<file path="src/rtl/operand_fetch.sv">
// ---------------------------------------------------------------------------
// operand_fetch
//   Decode-to-execute issue stage sitting in front of the register file.
//   - Drives register-file read addresses straight from decode and captures
//     the returned operands, bypassing same-cycle writeback data (the
//     register file only commits that data at the clock edge).
//   - Keeps a per-register busy scoreboard that blocks RAW/WAW hazards.
//   - Holds one registered issue bundle for execute, plus a saturating
//     count of stalled decode cycles.
//
// Handshakes (both sides): a transfer happens on a rising edge where
//   valid && ready. A producer holding valid keeps its payload stable
//   until the transfer; ready may depend combinationally on valid.
//   Decode side:  id_valid_i / id_ready_o  (id_ready_o is combinational).
//   Execute side: ex_valid_o / ex_ready_i  (ex_* are registered).
//
// Ports:
//   clk_i, rst_i                 clock, asynchronous active-high reset
//   id_*                         instruction from decode
//   rf_rs1_o/rf_rs2_o            register-file read addresses
//   rf_rs1_data_i/rf_rs2_data_i  register-file read data (combinational)
//   wb_valid_i/wb_rd_i/wb_data_i writeback port (same cycle as RF write)
//   flush_i                      kill the bundle held in the issue register
//   ex_*                         issue bundle to execute
//   busy_o                       scoreboard vector, bit 0 always 0
//   stall_cnt_o                  saturating count of stalled cycles
// ---------------------------------------------------------------------------
module operand_fetch #(
    parameter int WIDTH = 32,
    parameter int UOPW  = 8,
    parameter int CNTW  = 16
) (
    input  logic             clk_i,
    input  logic             rst_i,
    input  logic             id_valid_i,
    output logic             id_ready_o,
    input  logic [4:0]       id_rs1_i,
    input  logic [4:0]       id_rs2_i,
    input  logic [4:0]       id_rd_i,
    input  logic             id_wen_i,
    input  logic [WIDTH-1:0] id_pc_i,
    input  logic [UOPW-1:0]  id_uop_i,
    output logic [4:0]       rf_rs1_o,
    output logic [4:0]       rf_rs2_o,
    input  logic [WIDTH-1:0] rf_rs1_data_i,
    input  logic [WIDTH-1:0] rf_rs2_data_i,
    input  logic             wb_valid_i,
    input  logic [4:0]       wb_rd_i,
    input  logic [WIDTH-1:0] wb_data_i,
    input  logic             flush_i,
    output logic             ex_valid_o,
    input  logic             ex_ready_i,
    output logic [WIDTH-1:0] ex_rs1_data_o,
    output logic [WIDTH-1:0] ex_rs2_data_o,
    output logic [4:0]       ex_rd_o,
    output logic             ex_wen_o,
    output logic [WIDTH-1:0] ex_pc_o,
    output logic [UOPW-1:0]  ex_uop_o,
    output logic [31:0]      busy_o,
    output logic [CNTW-1:0]  stall_cnt_o
);

    localparam logic [CNTW-1:0] STALL_MAX = '1;
    localparam logic [CNTW-1:0] STALL_ONE = {{(CNTW-1){1'b0}}, 1'b1};

    logic [31:0]      busy_q;
    logic [31:0]      busy_d;
    logic [31:0]      clr;
    logic [31:0]      pending;
    logic             hazard;
    logic             accept;
    logic             handoff;
    logic             kill;
    logic [WIDTH-1:0] op1;
    logic [WIDTH-1:0] op2;

    // x0 reads as zero; a same-cycle writeback wins over the stale RF value.
    function automatic logic [WIDTH-1:0] select_operand(
        input logic [4:0]       idx,
        input logic [WIDTH-1:0] rf_data,
        input logic             wb_valid,
        input logic [4:0]       wb_rd,
        input logic [WIDTH-1:0] wb_data
    );
        if (idx == 5'd0)
            return '0;
        else if (wb_valid && wb_rd == idx)
            return wb_data;
        else
            return rf_data;
    endfunction

    assign rf_rs1_o = id_rs1_i;
    assign rf_rs2_o = id_rs2_i;
    assign busy_o   = busy_q;

    always_comb begin
        clr = '0;
        if (wb_valid_i && wb_rd_i != 5'd0)
            clr[wb_rd_i] = 1'b1;
    end

    // A register being written back this cycle no longer blocks issue.
    assign pending = busy_q & ~clr;

    assign hazard = id_valid_i &&
                    (pending[id_rs1_i] || pending[id_rs2_i] ||
                     (id_wen_i && pending[id_rd_i]));

    assign id_ready_o = !hazard && !flush_i && (!ex_valid_o || ex_ready_i);
    assign accept     = id_valid_i && id_ready_o;
    assign handoff    = ex_valid_o && ex_ready_i;

    // A flushed bundle that never reached execute will never write back,
    // so its destination reservation must be released here.
    assign kill = flush_i && ex_valid_o && !handoff && ex_wen_o && ex_rd_o != 5'd0;

    assign op1 = select_operand(id_rs1_i, rf_rs1_data_i, wb_valid_i, wb_rd_i, wb_data_i);
    assign op2 = select_operand(id_rs2_i, rf_rs2_data_i, wb_valid_i, wb_rd_i, wb_data_i);

    // Lowest priority first so later assignments win: wb clear, flush kill,
    // accept set.
    always_comb begin
        busy_d = busy_q & ~clr;
        if (kill)
            busy_d[ex_rd_o] = 1'b0;
        if (accept && id_wen_i && id_rd_i != 5'd0)
            busy_d[id_rd_i] = 1'b1;
        busy_d[0] = 1'b0;
    end

    always_ff @(posedge clk_i or posedge rst_i) begin
        if (rst_i) begin
            busy_q        <= '0;
            stall_cnt_o   <= '0;
            ex_valid_o    <= 1'b0;
            ex_rs1_data_o <= '0;
            ex_rs2_data_o <= '0;
            ex_rd_o       <= '0;
            ex_wen_o      <= 1'b0;
            ex_pc_o       <= '0;
            ex_uop_o      <= '0;
        end else begin
            busy_q <= busy_d;

            if (id_valid_i && !id_ready_o && stall_cnt_o != STALL_MAX)
                stall_cnt_o <= stall_cnt_o + STALL_ONE;

            if (flush_i) begin
                ex_valid_o <= 1'b0;
            end else if (accept) begin
                ex_valid_o    <= 1'b1;
                ex_rs1_data_o <= op1;
                ex_rs2_data_o <= op2;
                ex_rd_o       <= id_rd_i;
                ex_wen_o      <= id_wen_i;
                ex_pc_o       <= id_pc_i;
                ex_uop_o      <= id_uop_i;
            end else if (handoff) begin
                ex_valid_o <= 1'b0;
            end
        end
    end

endmodule

</file>
<file path="config.mk">
export PLATFORM = asap7
export DESIGN_NAME = operand_fetch
export DESIGN_NICKNAME = d
export VERILOG_FILES = /design/src/rtl/operand_fetch.sv
export SDC_FILE = /design/constraint.sdc
export NUM_CORES = 1
export LEC_CHECK = 0
export BUFFER_PORTS_ARGS = -buffer_cell BUFx3_ASAP7_75t_R
export CORE_ASPECT_RATIO = 1.25
export CORE_MARGIN = 1.2
export CORE_UTILIZATION = 50
export CORNER = TC
export CTS_BUF_LIST = BUFx8_ASAP7_75t_R
export DETAILED_ROUTE_END_ITERATION = 12
export GPL_TIMING_DRIVEN = 1
export PLACE_DENSITY_LB_ADDON = 0.05
export SLEW_MARGIN = 20
export SYNTH_ARGS = -nofsm -noshare
export SYNTH_HDL_FRONTEND = slang
export SYNTH_SLANG_ARGS = --single-unit
</file>
<file path="constraint.sdc">
# times in ps, capacitances in fF
create_clock -name clk_i -period 1230 [get_ports clk_i]
set_input_delay 61.5 -clock clk_i [delete_from_list [all_inputs] [get_ports clk_i]]
set_output_delay 61.5 -clock clk_i [all_outputs]
set_load 2 [all_outputs]
</file>
==> out/metrics.yaml, run 1 <==
outcome: "finished, final reports clean"
via_per_inst: 7.52
numCtsBuffers: 17
route.detailed.drc: 0
p_int_mw: 0.453
post_cts_resize_count: 0
drive_gt1_frac: 0.379
final-hold-violation-count: 0
relSlewSlack: 0.245
switchingPower_mw: 0.263
start_util: 0.508
setup_viol: 0
crit_fanout: 72
cts_setup_buffers: 0
p_sw_frac: 0.368
drt-total-wl_um: 4780
synthFlopType: "DFFASRHQNx1"
end_kind: "register"
track_usage: 0.137
first_pass_iters: 5
layout_min_cycle_time_ps: 733
syn-cell-area_um2: 159
portBuffers: 331
synth_top_area_share: 0.377
ys_seq_elements: 158
grt_overflow: 0
vias: 13900
grt_pass1_wl_um: 7090
boundaryPins: 333
critPathArrivalTime_ps: 777
cts_root_buf: "BUFx8"
yosysMostFrequentCell: "INVx1"
vdd_drop_max_mv: 1.48
worstMarginPinSlew_ps: 242
hpwl_um: 3600
htree_num_levels: 4
worstSetupPathType: "in2reg"
clock_path_buffers: 2
cts_tree: "done"
synth_cells: 1286
wl_per_cell_um: 2.58
timing.hold.ws_ps: 10.7
start_kind: "input port"
pwr-share-seq: 0.377
pwr-share-clk: 0.167
maxSlewViolCount: 0
fin_tns_setup_ps: 0
n_antenna_cell: 0
dieArea_um2: 410
synthArstFlopShare: 1.00
p_per_area_nw_per_um2: 3640
pwr-share-comb: 0.456
synthTopCellsByArea: "DFFASRHQNx1, OR3x1, AND2x2, OA21x2, AO21x1"
syn_area_per_cell_um2: 0.124
synth_area_leader_cell: "DFFASRHQNx1"
clk_pin_slew_worst_paths_ps: 19
crit_required_ps: 1274
die_x_um: 18.4
ys_types: 44
multiInputGateArea_um2: 82.1
rows: 73
clkSinkCount: 158
core_area_um2: 313
gp_congestion: 0.638
rsz0062_at_grt: "false"
p_leak_nw: 147
yosys_warnings: 1
timing.final.crit_share: 0.596
nets: 1856
grt_pass1_vias: 12300
area_growth_pct: 23.9
worstHoldPathType: "in2async"
die_h_um: 22.3
clock_skew_ps: 6.15
grt_max_degree: 133
n_fill_cell: 1880
fmax_mhz: 1360
synth_commonest_cells: "INVx1, DFFASRHQNx1, OR3x1, AND2x2, AO21x1"
final_antenna_net_count: 0
drt-initial-drc-count: 385
clk_latency_ps: 67
ys_seq_area_frac: 0.377
cap_violations: 0
seqCellArea_um2: 59.9
## stage by stage
stage / total power, mW / util / cells / area, um^2 / setup slack (ps)
2_1_floorplan: 0.470 / - / 1443 / 166 / 737
3_3_place_gp: 0.598 / 0.611 / 1817 / 191 / 467
3_5_place_dp: 0.600 / 0.611 / 1817 / 191 / 457
4_1_cts: 0.718 / 0.627 / 1849 / 196 / 526
5_1_grt: 0.740 / 0.630 / 1852 / 197 / 485
6_report: 0.717 / 0.630 / 1852 / 197 / 497
## path summary, 6_finish.rpt
kind,cells after the start,slack [ps],endpoint,from
setup / recovery,11,497,ex_rs2_data_o[7]$_DFFE_PP0P_,wb_rd_i[1]
max in group asynchronous,5,1045,ex_rs1_data_o[11]$_DFFE_PP0P_,rst_i
hold / removal,3,11,ex_pc_o[6]$_DFFE_PP0P_,rst_i
hold reg to reg,1,56,ex_rs1_data_o[12]$_DFFE_PP0P_,ex_rs1_data_o[12]$_DFFE_PP0P_
setup reg to reg,9,535,ex_rs2_data_o[7]$_DFFE_PP0P_,busy_o[27]$_DFF_PP0_
min in group clk_i,3,25,ex_valid_o$_DFFE_PP0P_,flush_i
## kinds of logic after synthesis
| logic type | Yosys count | synth area share |
|---|---|---|
| and+or+nand+nor | 499 | 0.287 |
| AOI/OAI and AO/OA | 308 | 0.210 |
| buffers and inverters | 300 | 0.107 |
| DFF | 158 | 0.377 |
| xor gates and xnor gates | 19 | 0.0192 |
| other | 2 | 0.000550 |
## critical path, stage by stage
cell      delay (ps)
BUFx3             25
INVx1             38
AND4x1            68
AOI211x1          31
OR4x1             41
AND4x1            21
OR5x1             93
OR2x2             99
NOR2x2           128
BUFx6f            71
OA21x2            45
## layout by cell type (no fill, tap or decap), types with 2 or more instances in the layout
cell type	Yosys	routed
XOR2x2	2	2
INVx5	0	3
OR4x1	36	36
AND3x1	40	40
INVx6	0	4
OR2x2	19	19
OA211x2	9	9
NAND2x1	64	64
AND2x2	121	121
NOR2x1	28	28
AOI21x1	5	5
INVx1	190	191
AO31x2	2	2
AO221x1	11	11
NOR3x1	2	2
AND4x1	29	29
TIEHIx1	1	158
BUFx24	0	2
AO21x1	96	96
BUFx3	19	334
AO32x1	20	20
OR3x1	138	138
BUFx6f	3	2
AO22x1	7	7
DFFASRHQNx1	158	158
BUFx8	0	18
INVx4	0	4
AOI221x1	2	2
OAI21x1	47	47
INVx2	2	2
XNOR2x2	17	17
OR5x1	12	12
OAI22x1	2	2
OA33x2	2	2
AOI211x1	6	6
OA21x2	95	95
AND5x1	6	6
## registers in the layout, indices dropped and copies added (netlist names)
name / cells
ex_wen_o: 1
ex_uop_o: 8
busy_o: 31
ex_rs1_data_o: 32
ex_rd_o: 5
ex_pc_o: 32
stall_cnt_o: 16
ex_valid_o: 1
ex_rs2_data_o: 32
## layer usage
layer | global-route usage | up-vias | wire length (um)
M6 | 0 | 0 | 0
M3 | 0.273 | 1244 | 2320
M2 | 0.301 | 7428 | 1570
M4 | 0.0405 | 257 | 606
M1 | - | 5004 | -
M5 | 0.0552 | 0 | 290
M7 | 0 | - | 0
## power groups by stage
stage	sequential (mW)	combinational [mW]	clock, mW
finish	0.270	0.327	0.120
global route	0.273	0.341	0.126
CTS	0.270	0.327	0.121
detailed placement	0.274	0.326	0
global placement	0.273	0.325	0
floorplan	0.265	0.205	0
## cell type report
type / instances / share of cell area
Sequential cell: 158 / 0.304
Clock inverter: 14 / 0.00910
Timing Repair Buffer: 339 / 0.155
Tap cell: 146 / 0.0216
Inverter: 192 / 0.0430
Tie cell: 159 / 0.0353
Multi-Input combinational cell: 826 / 0.416
Clock buffer: 18 / 0.0160
## what timing repair did
item                                    4_1_cts  5_1_grt
hold buffers                                  0        1
endpoints found under the hold margin         0        7
endpoints found under the setup margin        0        0
Power figures use the tool's default switching activity.
==> run 2, diff against run 1 <==
Clock period 1230 ps to 720 ps, I/O delays scaled along.
==> out/metrics.yaml, run 2 (synthesized netlist as in run 1, its figures left out) <==
clk_pin_slew_worst_paths_ps: 19  # about the same
nets: 1860  # +0.22%
cts_tree: "done"
start_util: 0.508  # unchanged
fmax_mhz: 1840
crit_required_ps: 684  # -590 ps
grt_max_degree: 89  # -33%
setup_viol: 0  # unchanged
area_growth_pct: 23.7
place_ws_ps: 127  # -330 ps
hpwl_um: 3630  # +0.70%
clock_path_buffers: 2  # unchanged
critPathArrivalTime_ps: 508  # -268 ps
cts_setup_buffers: 0  # unchanged
via_per_inst: 7.52  # about the same
top_regs: "ex_pc_o x32, ex_rs1_data_o x32, ex_rs2_data_o x32"
layout_min_cycle_time_ps: 544
layout_common_cells: "BUFx3, INVx1, DFFASRHQNx1, TIEHIx1, OR3x1"
vias: 14000  # +0.12%
clkSinkCount: 158  # unchanged
grt_overflow: 0  # unchanged
critPathSlowestCell: "DFFASRHQNx1"
end_kind: "output port"
n_fill_cell: 1802  # -4.1%
worst-path-buf-inv: 3  # unchanged
die_h_um: 22.3  # unchanged
drt-initial-drc-count: 388  # +0.78%
cap_violations: 0  # unchanged
core_area_um2: 313  # unchanged
grt_pass1_wl_um: 7090  # about the same
worstHoldPathType: "in2async"
drive_gt1_frac: 0.381  # +0.00262
vdd_drop_max_mv: 2.66  # +80%
fin_tns_setup_ps: 0  # unchanged
clk_latency_ps: 66  # about the same
p_leak_nw: 146  # -0.30%
final_antenna_net_count: 0  # unchanged
outcome: "finished, final reports clean"
timing.final.crit_share: 0.756
wl_per_cell_um: 2.59  # +0.31%
portBuffers: 331  # unchanged
dieArea_um2: 410  # unchanged
numCtsBuffers: 17  # unchanged
n_antenna_cell: 0  # unchanged
die_x_um: 18.4  # unchanged
clock_skew_ps: 5.50  # -0.654 ps
maxSlewViolCount: 0  # unchanged
worst_slack_ps: 176  # -321 ps
htree_num_levels: 4  # unchanged
route.detailed.drc: 0  # unchanged
r2r_slack_ps: 195  # -340 ps
worstSetupPathType: "reg2out"
worstPathCellList: "AO31x2 -> INVx1 -> AO221x1 -> OA211x2 -> AO32x1 -> OR5x1 -> BUFx6f -> OA21x2 -> NOR2x1 -> BUFx3"
rsz0062_at_grt: "false"
start_kind: "register"
gp_congestion: 0.634  # -0.77%
crit_fanout: 82  # +14%
p_per_area_nw_per_um2: 6210  # +71%
worstMarginPinSlew_ps: 246  # +4.37 ps
relSlewSlack: 0.231  # -0.0137
crit_path_max_incr_delay_ps: 74  # -54 ps
first_pass_iters: 4  # -1
cts_root_buf: "BUFx8"
cp_top_family: "compound AO/OA/AOI/OAI gates"
boundaryPins: 333  # unchanged
track_usage: 0.137  # about the same
rows: 73  # unchanged
drt-total-wl_um: 4810  # +0.52%
grt_pass1_vias: 12300  # -0.057%
final-hold-violation-count: 0  # unchanged
layout_commonest_cell: "BUFx3"
run 2: cell types whose count changed in the layout (fill, tap and decap cells not counted), sizes merged:
cell | previous run | this run
BUF | 357 | 361
run 2: layout make-up:
class,instances,area [um^2],share of cell area
clock buffers,18,3.15,0.0160
clock inverters,14,1.78,0.00904
inverters,192,8.47,0.0431
multi-input cells,826,82.1,0.417
flip-flops and latches,158,59.9,0.304
well taps,146,4.26,0.0216
tie cells,159,6.95,0.0353
repair buffers,343,30.2,0.153
run 2: metrics by stage:
step	total power, mW	utilization	instance area (um^2)	cells	hold WS [ps]
floorplan	0.803	-	166	1443	50.6
finish	1.22	0.629	197	1856	3.69
global placement	1.02	0.612	192	1821	55.9
detailed placement	1.03	0.612	192	1821	56.6
CTS	1.23	0.629	197	1856	6.55
global route	1.26	0.629	197	1856	2.55
run 2: worst paths after layout:
kind / from / endpoint / cells after the start
worst max register to register: busy_o[30]$_DFF_PP0_ / ex_rs1_data_o[31]$_DFFE_PP0P_ / 10
worst min-delay path: rst_i / ex_pc_o[18]$_DFFE_PP0P_ / 3
worst max-delay path: busy_o[30]$_DFF_PP0_ / id_ready_o / 10
min in group clk_i: id_pc_i[9] / ex_pc_o[9]$_DFFE_PP0P_ / 3
max in group asynchronous: rst_i / ex_uop_o[5]$_DFFE_PP0P_ / 4
worst min register to register: ex_rs1_data_o[22]$_DFFE_PP0P_ / ex_rs1_data_o[22]$_DFFE_PP0P_ / 1
run 2: what timing repair did:
item | in CTS | in global routing
gates resized for setup | 0 | 0
hold buffers | 3 | 0
hold endpoints to repair | 3 | 0
run 2: worst register-to-register path: cells and delay by family (launching register included):
kind / cells / stage delay, ps
AND/OR/NAND/NOR: 6 / 283
flip-flops: 1 / 74
buffers and inverters: 2 / 91
AO/OA/AOI/OAI: 2 / 54
run 2: metal layers:
metal / global-route usage / wire length (um) / vias up
M7: 0 / 0 / -
M4: 0.0419 / 594 / 277
M2: 0.298 / 1580 / 7402
M3: 0.274 / 2330 / 1257
M5: 0.0552 / 299 / 2
M6: 0 / 0 / 0
M1: - / - / 5012
run 2: where the power goes:
group | total, mW | internal (mW) | switching (mW)
registers | 0.461 | 0.394 | 0.0677
clock network | 0.203 | 0.0956 | 0.108
logic | 0.557 | 0.284 | 0.273
